**config.mk**
```make
export PLATFORM = asap7
export DESIGN_NAME = mux4_rr_arbiter
export DESIGN_NICKNAME = d
export VERILOG_FILES = /design/src/rtl/mux_arb_pkg.sv /design/src/rtl/rr_pick.sv /design/src/rtl/mux4_rr_arbiter.sv
export SDC_FILE = /design/constraint.sdc
export NUM_CORES = 1
export LEC_CHECK = 0
export ABC_AREA = 1
export BUFFER_PORTS_ARGS = -buffer_cell BUFx4_ASAP7_75t_R
export CAP_MARGIN = 10
export CORE_MARGIN = 2
export CORE_UTILIZATION = 30
export CORNER = TC
export DETAILED_ROUTE_END_ITERATION = 6
export SLEW_MARGIN = 20
export SYNTH_ARGS = -nofsm -noshare
export SYNTH_HDL_FRONTEND = slang
export SYNTH_HIERARCHICAL = 1
export SYNTH_MINIMUM_KEEP_SIZE = 0
export SYNTH_SLANG_ARGS = --single-unit
export TNS_END_PERCENT = 5
```
**constraint.sdc**
```tcl
# times in ps, capacitances in fF
create_clock -name clk_i -period 490 [get_ports clk_i]
set_clock_uncertainty 20 [all_clocks]
set_input_delay 73.5 -clock clk_i [delete_from_list [all_inputs] [get_ports clk_i]]
set_output_delay 73.5 -clock clk_i [all_outputs]
set_load 1 [all_outputs]
```
**src/rtl/mux_arb_pkg.sv**
```systemverilog
// ============================================================================
//  Module      : mux_arb_pkg
//  Description : Shared types and helpers for the 4-to-1 round-robin mux
//                arbiter: FSM state encoding, requester count, select width,
//                and an index-to-one-hot helper.
//  Revision    : 1.0 - initial release
// ============================================================================
`default_nettype none

package mux_arb_pkg;

  typedef enum logic {
    ST_IDLE = 1'b0,
    ST_OWN  = 1'b1
  } state_t;

  localparam int NUM_REQ = 4;
  localparam int SEL_W   = 2;

  // Turns a requester index into its one-hot grant vector.
  function automatic logic [NUM_REQ-1:0] idx2onehot(input logic [SEL_W-1:0] idx);
    logic [NUM_REQ-1:0] oh;
    oh      = '0;
    oh[idx] = 1'b1;
    return oh;
  endfunction

endpackage

`default_nettype wire

```
**src/rtl/rr_pick.sv**
```systemverilog
// ============================================================================
//  Module      : rr_pick
//  Description : Combinational rotate-priority encoder. Returns the first set
//                request bit scanning ptr_i, ptr_i+1, ... (mod 4).
//                Optional macro PRIO0_EN adds prio0_i: when high, a set
//                req_i[0] wins regardless of the rotation pointer.
//  Ports       : req_i  [3:0] request vector
//                ptr_i  [1:0] rotation start index
//                prio0_i      (PRIO0_EN only) source 0 urgent
//                idx_o  [1:0] chosen index (meaningful when any_o)
//                any_o        at least one request set
//  Revision    : 1.0 - initial release
// ============================================================================
`default_nettype none

module rr_pick
  import mux_arb_pkg::*;
(
  input  logic [NUM_REQ-1:0] req_i,
  input  logic [SEL_W-1:0]   ptr_i,
`ifdef PRIO0_EN
  input  logic               prio0_i,
`endif
  output logic [SEL_W-1:0]   idx_o,
  output logic               any_o
);

  logic [SEL_W-1:0] w_cand;

  always_comb begin
    idx_o  = ptr_i;
    any_o  = |req_i;
    w_cand = ptr_i;
    // Scan from the farthest candidate back to ptr_i so the nearest set
    // request (in rotation order) is the last one written.
    for (int k = NUM_REQ - 1; k >= 0; k--) begin
      w_cand = ptr_i + SEL_W'(k);
      if (req_i[w_cand]) begin
        idx_o = w_cand;
      end
    end
`ifdef PRIO0_EN
    if (prio0_i && req_i[0]) begin
      idx_o = '0;
    end
`endif
  end

endmodule

`default_nettype wire

```
**src/rtl/mux4_rr_arbiter.sv**
```systemverilog
// ============================================================================
//  Module      : mux4_rr_arbiter
//  Description : Round-robin scheduler sharing one 4-to-1 mux channel among
//                four requesters, with a per-owner burst limit. Registers the
//                selected data bit onto y_o, qualified by valid_o.
//                Optional macro PRIO0_EN: source 0 wins every arbitration
//                point (never preempts an ongoing burst).
//  Ports       : clk_i        clock, rising edge
//                rst_i        asynchronous active-high reset
//                req_i  [3:0] requests
//                d0_i..d3_i   data bit per source
//                gnt_o  [3:0] registered one-hot grant, zero when idle
//                s0_o, s1_o   registered mux select, {s1,s0} = owner
//                y_o          registered selected data bit
//                valid_o      y_o carries owner data
//  Revision    : 1.0 - initial release
// ============================================================================
`default_nettype none

module mux4_rr_arbiter
  import mux_arb_pkg::*;
#(
  parameter int BURST_MAX = 4,
  parameter int CNT_W     = 3
) (
  input  logic               clk_i,
  input  logic               rst_i,
  input  logic [NUM_REQ-1:0] req_i,
  input  logic               d0_i,
  input  logic               d1_i,
  input  logic               d2_i,
  input  logic               d3_i,
  output logic [NUM_REQ-1:0] gnt_o,
  output logic               s0_o,
  output logic               s1_o,
  output logic               y_o,
  output logic               valid_o
);

  localparam logic [CNT_W-1:0] BURST_LIM = CNT_W'(BURST_MAX);

  state_t               state_q, state_d;
  logic [SEL_W-1:0]     owner_q, owner_d;
  logic [SEL_W-1:0]     ptr_q,   ptr_d;
  logic [CNT_W-1:0]     cnt_q,   cnt_d;
  logic [NUM_REQ-1:0]   gnt_q,   gnt_d;
  logic                 y_q,     y_d;
  logic                 valid_q, valid_d;

  logic [NUM_REQ-1:0]   w_d;
  logic [SEL_W-1:0]     w_pick_ptr;
  logic [SEL_W-1:0]     w_pick_idx;
  logic                 w_pick_any;
  logic                 w_owner_req;
  logic                 w_release;

  assign w_d         = {d3_i, d2_i, d1_i, d0_i};
  assign w_owner_req = req_i[owner_q];
  assign w_release   = !w_owner_req || (cnt_q == BURST_LIM);

  // While owning, the only use of the picker is at release, where the scan
  // must start at the pointer the release is about to write (owner+1).
  assign w_pick_ptr  = (state_q == ST_OWN) ? owner_q + SEL_W'(1) : ptr_q;

  rr_pick u_pick (
    .req_i   (req_i),
    .ptr_i   (w_pick_ptr),
`ifdef PRIO0_EN
    .prio0_i (1'b1),
`endif
    .idx_o   (w_pick_idx),
    .any_o   (w_pick_any)
  );

  always_comb begin
    state_d = state_q;
    owner_d = owner_q;
    ptr_d   = ptr_q;
    cnt_d   = cnt_q;
    gnt_d   = gnt_q;
    y_d     = 1'b0;
    valid_d = 1'b0;

    if (state_q == ST_IDLE) begin
      if (w_pick_any) begin
        state_d = ST_OWN;
        owner_d = w_pick_idx;
        gnt_d   = idx2onehot(w_pick_idx);
        cnt_d   = CNT_W'(1);
      end
    end else begin
      // Data is only captured while the owner still requests; an owner that
      // drops its request gets no sample at the edge it is released.
      if (w_owner_req) begin
        y_d     = w_d[owner_q];
        valid_d = 1'b1;
      end
      if (w_release) begin
        ptr_d = owner_q + SEL_W'(1);
        if (w_pick_any) begin
          owner_d = w_pick_idx;
          gnt_d   = idx2onehot(w_pick_idx);
          cnt_d   = CNT_W'(1);
        end else begin
          // Select lines keep the last owner while idle.
          state_d = ST_IDLE;
          gnt_d   = '0;
          cnt_d   = '0;
        end
      end else begin
        cnt_d = cnt_q + CNT_W'(1);
      end
    end
  end

  always_ff @(posedge clk_i or posedge rst_i) begin
    if (rst_i) begin
      state_q <= ST_IDLE;
      owner_q <= '0;
      ptr_q   <= '0;
      cnt_q   <= '0;
      gnt_q   <= '0;
      y_q     <= 1'b0;
      valid_q <= 1'b0;
    end else begin
      state_q <= state_d;
      owner_q <= owner_d;
      ptr_q   <= ptr_d;
      cnt_q   <= cnt_d;
      gnt_q   <= gnt_d;
      y_q     <= y_d;
      valid_q <= valid_d;
    end
  end

  assign gnt_o      = gnt_q;
  assign {s1_o, s0_o} = owner_q;
  assign y_o        = y_q;
  assign valid_o    = valid_q;

endmodule

`default_nettype wire

```
**asap7_excerpts/config.mk**
```make
# Excerpt of asap7/config.mk
# The design's config.mk overrides what is set with ?=.
export DONT_USE_CELLS          = *x1p*_ASAP7* *xp*_ASAP7*
export DONT_USE_CELLS          += SDF* ICG*
export IO_PLACER_H             ?= M4
export IO_PLACER_V             ?= M5
export PLACE_DENSITY ?= 0.60
export MIN_ROUTING_LAYER       ?= M2
export MIN_CLK_ROUTING_LAYER   ?= M4
export MAX_ROUTING_LAYER       ?= M7
```
**asap7_excerpts/tech.lef**
```lef
# Excerpt of asap7/lef/asap7_tech_1x_201209.lef
LAYER M2
  TYPE ROUTING ;
  DIRECTION HORIZONTAL ;
  WIDTH 0.018 ;
  PITCH 0.045 0.036 ;
END M2
LAYER M3
  TYPE ROUTING ;
  DIRECTION VERTICAL ;
  PITCH 0.036 ;
  WIDTH 0.018 ;
END M3
LAYER M4
  TYPE ROUTING ;
  DIRECTION HORIZONTAL ;
  PITCH 0.048 ;
  WIDTH 0.024 ;
END M4
LAYER M5
  TYPE ROUTING ;
  DIRECTION VERTICAL ;
  PITCH 0.048 ;
  WIDTH 0.024 ;
END M5
LAYER M6
  TYPE ROUTING ;
  DIRECTION HORIZONTAL ;
  PITCH 0.064 ;
  WIDTH 0.032 ;
END M6
LAYER M7
  TYPE ROUTING ;
  DIRECTION VERTICAL ;
  PITCH 0.064 ;
  WIDTH 0.032 ;
  TYPE ROUTING ;
  DIRECTION VERTICAL ;
END M7
# Excerpt of asap7/lef/asap7sc7p5t_28_R_1x_220121a.lef
SITE asap7sc7p5t
  CLASS CORE ;
  SIZE 0.054 BY 0.270 ;
END asap7sc7p5t
```
**asap7_excerpts/setRC.tcl**
```tcl
# Excerpt of asap7/setRC.tcl
# kohm/um and fF/um, for estimates until the routed wires are extracted.
set_layer_rc -layer M2 -resistance 4.62311E-02 -capacitance 1.84542E-01
set_layer_rc -layer M3 -resistance 3.63251E-02 -capacitance 1.53955E-01
set_layer_rc -layer M4 -resistance 2.03083E-02 -capacitance 1.89434E-01
set_layer_rc -layer M5 -resistance 1.93005E-02 -capacitance 1.71593E-01
set_layer_rc -layer M6 -resistance 1.18619E-02 -capacitance 1.76146E-01
set_layer_rc -layer M7 -resistance 1.25311E-02 -capacitance 1.47030E-01
set_wire_rc -signal -resistance 3.23151E-02 -capacitance 1.73323E-01
set_wire_rc -clock -resistance 5.13971E-02 -capacitance 1.44549E-01
```
**asap7_excerpts/cells.lib**
```liberty
/* An excerpt, not the whole library; the values are those that the flow read. It holds, for a
   selection of cell families, the type with the most instances after synthesis of run 1. Some cells
   of the worst setup path after synthesis of run 1 are included. Some of that path's arcs have
   their delay table, in full. Of an arc's conditions, only those that set its delay on the path are
   kept. The other tables are samples, cut to their first index points. Units and nominal
   conditions, the same in each file, are given once. Other cells, attributes and tables are
   omitted. */
/* asap7/lib/NLDM/asap7sc7p5t_AO_RVT_TT_nldm_211120.lib.gz */
library (asap7sc7p5t_AO_RVT_TT_nldm_211120) {
  delay_model : table_lookup;
  capacitive_load_unit (1,ff);
  leakage_power_unit : "1pW";
  time_unit : "1ps";
  voltage_unit : "1V";
  nom_temperature : 25;
  nom_voltage : 0.7;
  operating_conditions (PVT_0P7V_25C) {
    process : 1;
    temperature : 25;
    voltage : 0.7;
  }
  lu_table_template (delay_template_7x7_x1) {
    variable_1 : input_net_transition;
    variable_2 : total_output_net_capacitance;
  }
  cell (AOI21x1_ASAP7_75t_R) {
    area : 0.11664;
    pin (Y) {
      direction : output;
      function : "(!A1 * !B) + (!A2 * !B)";
      timing () {
        related_pin : "A2";
        timing_sense : negative_unate;
        timing_type : combinational;
        cell_fall (delay_template_7x7_x1) {
          index_1 ("5, 10, 20, 40, 80, 160, 320");
          index_2 ("0.36, 0.72, 1.44, 2.88, 5.76, 11.52, 23.04");
          values ( \
            "6.73673, 7.811, 9.91174, 14.0489, 22.2616, 38.611, 71.2848", \
            "7.90629, 9.02455, 11.1392, 15.2868, 23.5011, 39.8788, 72.515", \
            "9.68339, 10.9649, 13.3614, 17.7008, 25.9404, 42.3269, 74.9015", \
            "12.2613, 13.8808, 16.7794, 21.8327, 30.7354, 47.1422, 79.8268", \
            "15.6422, 17.7701, 21.5903, 27.9274, 38.5339, 56.5924, 89.5696", \
            "19.6547, 22.5813, 27.8031, 36.315, 50.07, 71.9554, 108.557", \
            "24.397, 28.3656, 35.4219, 46.8271, 65.4933, 93.9671, 138.275" \
          );
        }
      }
    }
    pin (A1) {
      direction : input;
      capacitance : 1.11252;
      rise_capacitance : 1.09883;
      fall_capacitance : 1.11252;
    }
    pin (A2) {
      direction : input;
      capacitance : 0.963289;
      rise_capacitance : 0.963289;
      fall_capacitance : 0.962465;
    }
    pin (B) {
      direction : input;
      capacitance : 1.13437;
      rise_capacitance : 1.13437;
      fall_capacitance : 1.1324;
    }
  }
}
/* asap7/lib/NLDM/asap7sc7p5t_INVBUF_RVT_TT_nldm_220122.lib.gz */
library (asap7sc7p5t_INVBUF_RVT_TT_nldm_211120) {
  lu_table_template (delay_template_7x7_x1) {
    variable_1 : input_net_transition;
    variable_2 : total_output_net_capacitance;
  }
  cell (INVx1_ASAP7_75t_R) {
    area : 0.04374;
    leakage_power () {
      value : 51.1588;
    }
    pin (Y) {
      direction : output;
      function : "!A";
    }
    pin (A) {
      direction : input;
      capacitance : 0.619928;
      rise_capacitance : 0.619928;
      fall_capacitance : 0.619647;
    }
  }
  cell (INVx3_ASAP7_75t_R) {
    area : 0.0729;
    pin (Y) {
      direction : output;
      function : "!A";
      timing () {
        related_pin : "A";
        timing_sense : negative_unate;
        timing_type : combinational;
        cell_rise (delay_template_7x7_x1) {
          index_1 ("5, 10, 20, 40, 80, 160, 320");
          index_2 ("1.44, 2.88, 5.76, 11.52, 23.04, 46.08, 92.16");
          values ( \
            "5.67439, 7.67368, 11.4875, 19.1466, 34.3457, 64.7798, 125.608", \
            "7.34111, 9.49277, 13.3293, 20.9663, 36.239, 66.6244, 127.381", \
            "9.74644, 12.6132, 17.0909, 24.6852, 39.9343, 70.3694, 131.102", \
            "12.9711, 17.0825, 23.2044, 32.3012, 47.6313, 77.7937, 138.528", \
            "17.4145, 23.0968, 31.5099, 44.1466, 62.6598, 93.1157, 153.597", \
            "23.4806, 31.1677, 43.0006, 60.4669, 86.3194, 123.729, 184.515", \
            "31.9777, 42.3692, 58.5089, 82.7628, 118.345, 170.344, 244.917" \
          );
        }
      }
    }
    pin (A) {
      direction : input;
      capacitance : 1.76686;
      rise_capacitance : 1.76574;
      fall_capacitance : 1.76686;
    }
  }
}
/* asap7/lib/NLDM/asap7sc7p5t_OA_RVT_TT_nldm_211120.lib.gz */
library (asap7sc7p5t_OA_RVT_TT_nldm_211120) {
  lu_table_template (delay_template_7x7_x1) {
    variable_1 : input_net_transition;
    variable_2 : total_output_net_capacitance;
  }
  cell (OA211x2_ASAP7_75t_R) {
    area : 0.11664;
    pin (Y) {
      direction : output;
      function : "(A1 * B * C) + (A2 * B * C)";
      timing () {
        related_pin : "B";
        timing_sense : positive_unate;
        timing_type : combinational;
        when : "(A1 * !A2 * C)";
        cell_rise (delay_template_7x7_x1) {
          index_1 ("5, 10, 20, 40, 80, 160, 320");
          index_2 ("1.44, 2.88, 5.76, 11.52, 23.04, 46.08, 92.16");
          values ( \
            "26.8818, 31.0281, 37.9467, 50.1632, 73.3095, 118.95, 209.947", \
            "28.1596, 32.3016, 39.224, 51.4423, 74.5994, 120.24, 211.237", \
            "30.5514, 34.6914, 41.607, 53.8302, 76.9886, 122.632, 213.629", \
            "35.2752, 39.3389, 46.2939, 58.5393, 81.6918, 127.335, 218.341", \
            "41.9264, 46.1961, 53.2508, 65.6439, 88.9359, 134.556, 225.561", \
            "51.2386, 55.7007, 62.8966, 75.3575, 98.6888, 144.629, 235.633", \
            "61.6495, 66.6284, 74.2375, 86.9493, 110.284, 155.894, 247.075" \
          );
        }
      }
    }
    pin (A1) {
      direction : input;
      capacitance : 0.488092;
      rise_capacitance : 0.483123;
      fall_capacitance : 0.488092;
    }
    pin (A2) {
      direction : input;
      capacitance : 0.516908;
      rise_capacitance : 0.516651;
      fall_capacitance : 0.516908;
    }
    pin (B) {
      direction : input;
      capacitance : 0.393812;
      rise_capacitance : 0.393812;
      fall_capacitance : 0.387549;
    }
    pin (C) {
      direction : input;
      capacitance : 0.404454;
      rise_capacitance : 0.404454;
      fall_capacitance : 0.395856;
    }
  }
  cell (OAI21x1_ASAP7_75t_R) {
    area : 0.11664;
    leakage_power () {
      value : 140.085;
    }
    pin (Y) {
      direction : output;
      function : "(!A1 * !A2) + (!B)";
    }
    pin (A1) {
      direction : input;
      capacitance : 1.1124;
      rise_capacitance : 1.1124;
      fall_capacitance : 1.09705;
    }
    pin (A2) {
      direction : input;
      capacitance : 0.952497;
      rise_capacitance : 0.952497;
      fall_capacitance : 0.952422;
    }
    pin (B) {
      direction : input;
      capacitance : 1.25069;
      rise_capacitance : 1.24855;
      fall_capacitance : 1.25069;
    }
  }
}
/* asap7/lib/NLDM/asap7sc7p5t_SEQ_RVT_TT_nldm_220123.lib */
library (asap7sc7p5t_SEQ_RVT_TT_nldm_220123) {
  power_lut_template (passive_power_template_7x1) {
    variable_1 : input_transition_time;
  }
  cell (DFFASRHQNx1_ASAP7_75t_R) {
    area : 0.37908;
    leakage_power () {
      value : 288.555;
    }
    pin (QN) {
      direction : output;
      function : "IQN";
    }
    pin (CLK) {
      direction : input;
      capacitance : 0.462899;
      rise_capacitance : 0.462899;
      fall_capacitance : 0.461096;
      internal_power () {
        when : "(!D * !RESETN * !SETN * !QN)";
        rise_power (passive_power_template_7x1) {
          index_1 ("5, 10");
          values ( \
            "0.267014, 0.264108" \
          );
        }
      }
    }
    pin (D) {
      direction : input;
      capacitance : 0.561679;
      rise_capacitance : 0.561679;
      fall_capacitance : 0.558755;
    }
    pin (RESETN) {
      direction : input;
      capacitance : 0.73979;
      rise_capacitance : 0.73979;
      fall_capacitance : 0.737324;
    }
    pin (SETN) {
      direction : input;
      capacitance : 1.07945;
      rise_capacitance : 1.07724;
      fall_capacitance : 1.07945;
    }
    ff (IQN,IQNN) {
      clear : "!SETN";
      clocked_on : "CLK";
      next_state : "!D";
      preset : "!RESETN";
    }
  }
}
/* asap7/lib/NLDM/asap7sc7p5t_SIMPLE_RVT_TT_nldm_211120.lib.gz */
library (asap7sc7p5t_SIMPLE_RVT_TT_nldm_211120) {
  cell (NAND2x1_ASAP7_75t_R) {
    area : 0.08748;
    leakage_power () {
      value : 91.2355;
    }
    pin (Y) {
      direction : output;
      function : "(!A) + (!B)";
    }
    pin (A) {
      direction : input;
      capacitance : 0.990183;
      rise_capacitance : 0.990183;
      fall_capacitance : 0.953971;
    }
    pin (B) {
      direction : input;
      capacitance : 0.990331;
      rise_capacitance : 0.988843;
      fall_capacitance : 0.990331;
    }
  }
  cell (NOR2x1_ASAP7_75t_R) {
    area : 0.08748;
    leakage_power () {
      value : 82.0628;
    }
    pin (Y) {
      direction : output;
      function : "(!A * !B)";
    }
    pin (A) {
      direction : input;
      capacitance : 1.00136;
      rise_capacitance : 0.963743;
      fall_capacitance : 1.00136;
    }
    pin (B) {
      direction : input;
      capacitance : 1.01718;
      rise_capacitance : 1.01718;
      fall_capacitance : 1.01471;
    }
  }
}
```
# == Cells and area after synthesis of run 1, for the excerpt's cell types ==
# synth_cells_by_type
cell,n,total_area_um2
NAND2x1,25,2.187
INVx1,23,1.006
DFFASRHQNx1,14,5.307
OAI21x1,14,1.633
NOR2x1,14,1.225
AOI21x1,12,1.400
OA211x2,4,0.467
INVx3,2,0.146
other types (19),36,3.980
total,144,17.350

# == Slew, load and delay along the worst setup path after synthesis of run 1 ==
# No wires, ideal clock.
# synth_launch
kind,reg-to-reg
launch_clock_arrival_ps,0.0
# synth_arcs
cell,pins,edges,input_slew_ps,load_fF,arc_delay_ps,t_out_ps
DFFASRHQNx1,CLK to QN,rise to fall,0.0,0.53,49.1,49.1
BUFx2,A to Y,fall to fall,19.5,6.87,33.7,82.8
INVx1,A to Y,fall to rise,27.4,5.93,35.9,118.7
NOR2x1,B to Y,rise to fall,55.6,0.57,16.2,134.9
AO21x1,B to Y,fall to fall,16.7,2.34,30.1,165.0
BUFx12f,A to Y,fall to fall,20.9,9.61,23.5,188.5
XNOR2x1,A to Y,fall to fall,11.2,3.77,28.7,217.2
INVx3,A to Y,fall to rise,34.2,1.93,13.3,230.5
NOR2x1,A to Y,rise to fall,14.8,1.90,16.2,246.7
OAI21x1,A2 to Y,fall to rise,19.2,0.96,15.0,261.7
AOI21x1,A2 to Y,rise to fall,18.9,1.50,13.3,275.0
XOR2x1,A to Y,fall to fall,17.0,2.36,30.0,305.0
INVx1,A to Y,fall to rise,21.5,0.79,12.3,317.2
OA211x2,B to Y,rise to rise,13.5,1.25,28.4,345.7
OAI21x1,B to Y,rise to fall,13.8,0.99,11.7,357.4
NAND2x1,B to Y,fall to rise,17.4,0.56,11.7,369.1
# synth_capture
arrival_time_ps,369.1
t_required_ps,447.3
setup_slack_ps,78.2

==> metrics, run 1 <==
status=complete, no violations; first-pass GRT wire length=around 500 um; Post-Syn Area=17.4 um^2; critical path required time=between 400 and 500 ps; RSZ-0062 raised after global routing=false; H-tree levels=1; Final ANT Viol Nets=0; Die X=approximately 12 um; Clock Tree Buf Depth=2; worst-margin pin slew=between 100 and 150 ps; GRT overflow=0; vias per cell=~5; Antenna Cells=0; TNS Setup=0 ps; Yosys warnings=33; Final Max Tran Viols=0; Syn Area/Cell=0.120 um^2; latest clock arrival within the worst-skew pair=41 ps; worst-path maximum fanout=9; Max-Cap Viols=0; Vias=roughly 1,200; wire length per cell=roughly 1.3 um; vias in the first global route=1,086; crit start category=register; I/O pins=18; Rows=27; CTS buffer count=3; Cells after Synth=~140; Die Area=135 um^2; post-CTS sizing=0; Root Driver=BUFx2; placed insts=approximately 230; Pre-antenna DRT Iters=2; f_max=between 2 and 2.5 GHz; fin crit share=0.874; Unique masters post-synth=27; DRC=0; sequential area share after synthesis=0.306; top cell type's share of synthesized area=0.306; area leader, netlist=DFFASRHQNx1; WL final=between 200 and 300 um; Area after DPL=around 21 um^2; Post-Layout Inst Area=21.1 um^2; post-DP HPWL=between 200 and 250 um; largest cells by area after synthesis=DFFASRHQNx1, NAND2x1, OAI21x1; Slew headroom=0.610; Worst Path Class, Setup=register to register; layout cell share with drive strength beyond 1=0.274; Crit. End Element=register; Setup Buffers After CTS=0; hold_ws=44.6 ps; Hold/Removal Path Class=primary input to async pin; PortBufs=17; Hold Violations, Final=0; area grow syn2layout=21.4%; core area=around 55 um^2; # setup viols final=0; Final #Nets=roughly 190; Non-Filler Instances=229; Clk pin slew, worst setup/hold paths=23 ps; Clock Sinks=14; GRT Total Usage=0.0288; Initial Util=0.317; CTS tree=built; Die H=between 10 and 15 um; Yosys reg bits=14; largest net degree at the start of global routing=15; Routability Congestion=a little over 0.5; Tmin final=approximately 430 ps; initial DRC count=15; Worst Path Arrival=432 ps; # hold bufs at CTS=0; Reg2Reg Setup Slack=about 62 ps
[critical path, stage by stage, from the launching register on]
cell and delay (ps):
DFFASRHQNx1 63, INVx1 37, NOR2x1 17, AO21x1 57, INVx2 28, NAND2x2 14, NAND2x1 19, NAND2x1 17
NAND2x1 21, AOI21x1 15, XOR2x1 31, INVx1 17, OA211x2 30, OAI21x1 12, NAND2x1 12
[cell type report]
type | instances | area (um^2)
Fill cell | 272 | 33.7
Multi-Input combinational cell | 98 | 10.1
Sequential cell | 14 | 5.31
Timing Repair Buffer | 20 | 2.00
Tap cell | 54 | 1.57
Inverter | 26 | 1.21
Tie cell | 14 | 0.612
Clock buffer | 3 | 0.219
[per-stage QoR]
stage / worst slack (ps) / util
2_1_floorplan: 78.2 / -
3_3_place_gp: 65.0 / 0.381
3_5_place_dp: 61.6 / 0.381
4_1_cts: 58.3 / 0.385
5_1_grt: 41.0 / 0.385
6_report: 61.7 / 0.385
[placed cells by master (no fill, tap or decap), types with 2 or more instances in the layout]
master       Yosys  final
INVx3            2      2
INVx1           23     23
OAI21x1         14     14
DFFASRHQNx1     14     14
AND2x2           5      5
NAND2x1         25     25
OA211x2          4      4
AOI21x1         12     12
BUFx3            1      3
NAND2x2          2      2
BUFx4            0     17
AO22x1           2      2
AO21x1           5      5
OA21x2           7      7
NOR2x1          14     14
BUFx2            2      3
TIEHIx1          1     14
[final timing paths]
kind                       depth (start not counted)  startpoint  endpoint
max                                               14     state_q  gnt_o[0]
min                                                2       rst_i  cnt_q[0]
max reg2reg                                       14     state_q  gnt_o[0]
min reg2reg                                        2    ptr_q[1]  ptr_q[1]
max in group asynchronous                          2       rst_i  gnt_o[0]
min in group clk_i                                 2    ptr_q[1]  ptr_q[1]
[kinds of logic (layout without fill, tap and decap cells)]
kind of cell / Yosys count / in the layout / synth area share
AOI/OAI and AO/OA: 44 / 44 / 0.283
buffers and inverters: 31 / 49 / 0.107
and+or+nand+nor: 50 / 50 / 0.263
other: 1 / 14 / 0.00252
DFF: 14 / 14 / 0.306
xor gates and xnor gates: 4 / 4 / 0.0387
[cell usage after synthesis (all sizes together)]
library cell / number
OAI21: 14
TIEHI: 1
AOI21: 12
INV: 26
DFFASRHQN: 14
AND2: 5
OR4: 1
OR2: 1
XOR2: 2
OA21: 7
XNOR2: 2
BUF: 5
AO21: 5
NAND2: 27
OR3: 1
AO22: 2
OA211: 4
NOR2: 15
[layer usage]
| layer | global-route usage | part of all wire | wire length (um) | vias up |
|---|---|---|---|---|
| M7 | 0 | 0 | 0 | - |
| M6 | 0 | 0 | 0 | 0 |
| M5 | 0.0106 | 0.031 | 9 | 0 |
| M4 | 0.0129 | 0.071 | 21 | 5 |
| M3 | 0.0484 | 0.43 | 128 | 30 |
| M2 | 0.0697 | 0.46 | 136 | 633 |
| M1 | - | - | - | 499 |
[registers in the layout (all words and copies together), names as in the netlist]
register,cells
gnt_o,4
cnt_q,3
owner_q,2
ptr_q,2
state_q,1
valid_o,1
y_o,1
Power of run 1 is not shown: default switching activity piles up to over one toggle a cycle in this logic, so the estimate is an artifact.
==> run 2, diff against run 1 <==
--- a/config.mk
+++ b/config.mk
@@ -9,9 +9,11 @@
 export BUFFER_PORTS_ARGS = -buffer_cell BUFx4_ASAP7_75t_R
 export CAP_MARGIN = 10
 export CORE_MARGIN = 2
-export CORE_UTILIZATION = 30
+export CORE_UTILIZATION = 57
 export CORNER = TC
+export CTS_CLUSTER_SIZE = 40
 export DETAILED_ROUTE_END_ITERATION = 6
+export PLACE_DENSITY = 0.8
 export SLEW_MARGIN = 20
 export SYNTH_ARGS = -nofsm -noshare
 export SYNTH_HDL_FRONTEND = slang
==> run 2 against run 1 <==
Against the previous run:
- die area down 33%
- critical path type unchanged
- clock-buffer cell count is 1 higher
- first-iteration DRC count rose to 2.7 times the previous value
- maximum frequency decreased by 0.90%
- critical path depth stayed put
- largest cell class unchanged
- hold slack worse by 4.0 ps
- via count up 6.5%
- non-clock buffer count stayed put
- final cell count is 6.6% lower
- highest routed layer unchanged
- sequential share of layout area is 0.35 points higher
==> metrics, run 2 (same netlist as run 1, synthesis figures left out) <==
Vias=1,243 (+6.5%); R2R Path End=gnt_o[0]; CTS buffer count=3 (unchanged); fin crit share=0.882 (+0.00796); Initial Util=0.620 (+0.303); Final Max Tran Viols=0 (unchanged); vias per cell=5.81 (+14%); Clk pin slew, worst setup/hold paths=26 ps (+3 ps); TNS Setup=0 ps (unchanged); I/O pins=18 (unchanged); max reg flops=4 (unchanged); Final #Nets=187 (unchanged); Hold Violations, Final=0 (unchanged); largest net degree at the start of global routing=15 (unchanged); GR peak layer=M2; pre-CTS WS=60.8 ps (-0.797 ps); r2r worst-path depth=14 (unchanged); M3 WL=153 um (+20%); critical path required time=496 ps (+2 ps); DRC=0 (unchanged); Pre-antenna DRT Iters=4 (+2); # hold bufs at CTS=0 (unchanged); Antenna Cells=0 (unchanged); Worst Path Arrival=438 ps (+6 ps); Setup Buffers After CTS=0 (unchanged); layout cell share with drive strength beyond 1=0.278 (+0.00412); reg2reg start=state_q; worst-margin pin slew=117 ps (-8.19 ps); CTS tree=built; Root Driver=BUFx2; Fillers=148 (-46%); core area=28.0 um^2 (-49%); post-DP HPWL=254 um (+1.9%); # setup viols final=0 (unchanged); crit start category=register; wire length per cell=1.40 um (+8.5%); commonest non-fill, non-tap cell in the layout=NAND2x1; M4 WL=32 um (+52%); GRT Total Usage=0.0432 (+0.0144); Reg2Reg Setup Slack=58 ps (-4 ps); latest clock arrival within the worst-skew pair=42 ps (about the same); PortBufs=17 (unchanged); Final ANT Viol Nets=0 (unchanged); M2 usage=0.0890 (+0.0193); GRT M3 Usage=0.0874 (+0.0390); M4 usage=0.0249 (+0.0120); H-tree levels=1 (unchanged); most frequent cells in the layout=NAND2x1, INVx1, BUFx4; Worst Slack Setup Final=57.8 ps (-3.90 ps); vias in the first global route=1,183 (+8.9%); area grow syn2layout=19.7%; worst-path maximum fanout=9 (unchanged); Routed M2 length=105 um (-23%); Crit. End Element=register; Die X=9.52 um (-18%); post-CTS sizing=0 (unchanged); Routability Congestion=0.525 (+4.0%); Clock Sinks=14 (unchanged); RSZ-0062 raised after global routing=false; initial DRC count=41 (+26); GRT overflow=0 (unchanged); Hold/Removal Path Class=primary input to async pin; status=complete, no violations; Max-Cap Viols=0 (unchanged); Worst Path Class, Setup=register to register; Slew headroom=0.636 (+0.0256); Die H=9.52 um (-18%); f_max=2.31 GHz (-0.90%); first-pass GRT wire length=515 um (+0.98%); Tmin final=432 ps (+3.90 ps); Rows=19 (-30%); Clock Tree Buf Depth=2 (unchanged); Die Area=90.6 um^2 (-33%); WL final=299 um (+1.4%)
-- run 2: changes by cell type in the layout (fill, tap and decap cells not counted) --
| cell | change |
|---|---|
| BUFx8 | +1 |
-- run 2: critical path, cell delays in order (launching register included) --
cell         delay [ps]
DFFASRHQNx1          64
INVx1                38
NOR2x1               18
AO21x1               57
INVx2                28
NAND2x2              14
NAND2x1              18
NAND2x1              16
NAND2x1              21
AOI21x1              15
XOR2x1               31
INVx1                18
OA211x2              30
OAI21x1              13
NAND2x1              13
-- run 2: worst max-delay path by stage --
| stage | from | to |
|---|---|---|
| after global routing | state_q | gnt_o[0] |
| after floorplan | state_q | gnt_o[0] |
| after detailed placement | state_q | gnt_o[0] |
| after global placement | state_q | gnt_o[0] |
| final | state_q | gnt_o[0] |
| after CTS | state_q | gnt_o[0] |
-- run 2: metal layers --
metal | share of wire | up-vias
M7 | 0 | -
M6 | 0 | 0
M5 | 0.023 | 0
M4 | 0.11 | 12
M3 | 0.51 | 68
M2 | 0.35 | 662
M1 | - | 501
-- run 2: area by class of cell --
class                   instances  area, um^2  share of cell area
tie cells                      14       0.612              0.0295
flip-flops and latches         14        5.31               0.255
repair buffers                 20        2.00              0.0961
inverters                      26        1.21              0.0582
clock buffers                   4       0.394              0.0189
multi-input cells              98        10.1               0.488
well taps                      38        1.11              0.0533
-- run 2: metrics by stage --
step,hold WS [ps],util,instance area [um^2],instances
6_report,40.7,0.743,20.8,214
5_1_grt,41.7,0.743,20.8,214
4_1_cts,42.0,0.743,20.8,214
3_5_place_dp,48.9,0.729,20.4,210
3_3_place_gp,46.9,0.729,20.4,210
2_1_floorplan,45.2,-,17.9,157
Power of run 2 is left out for the same reason.
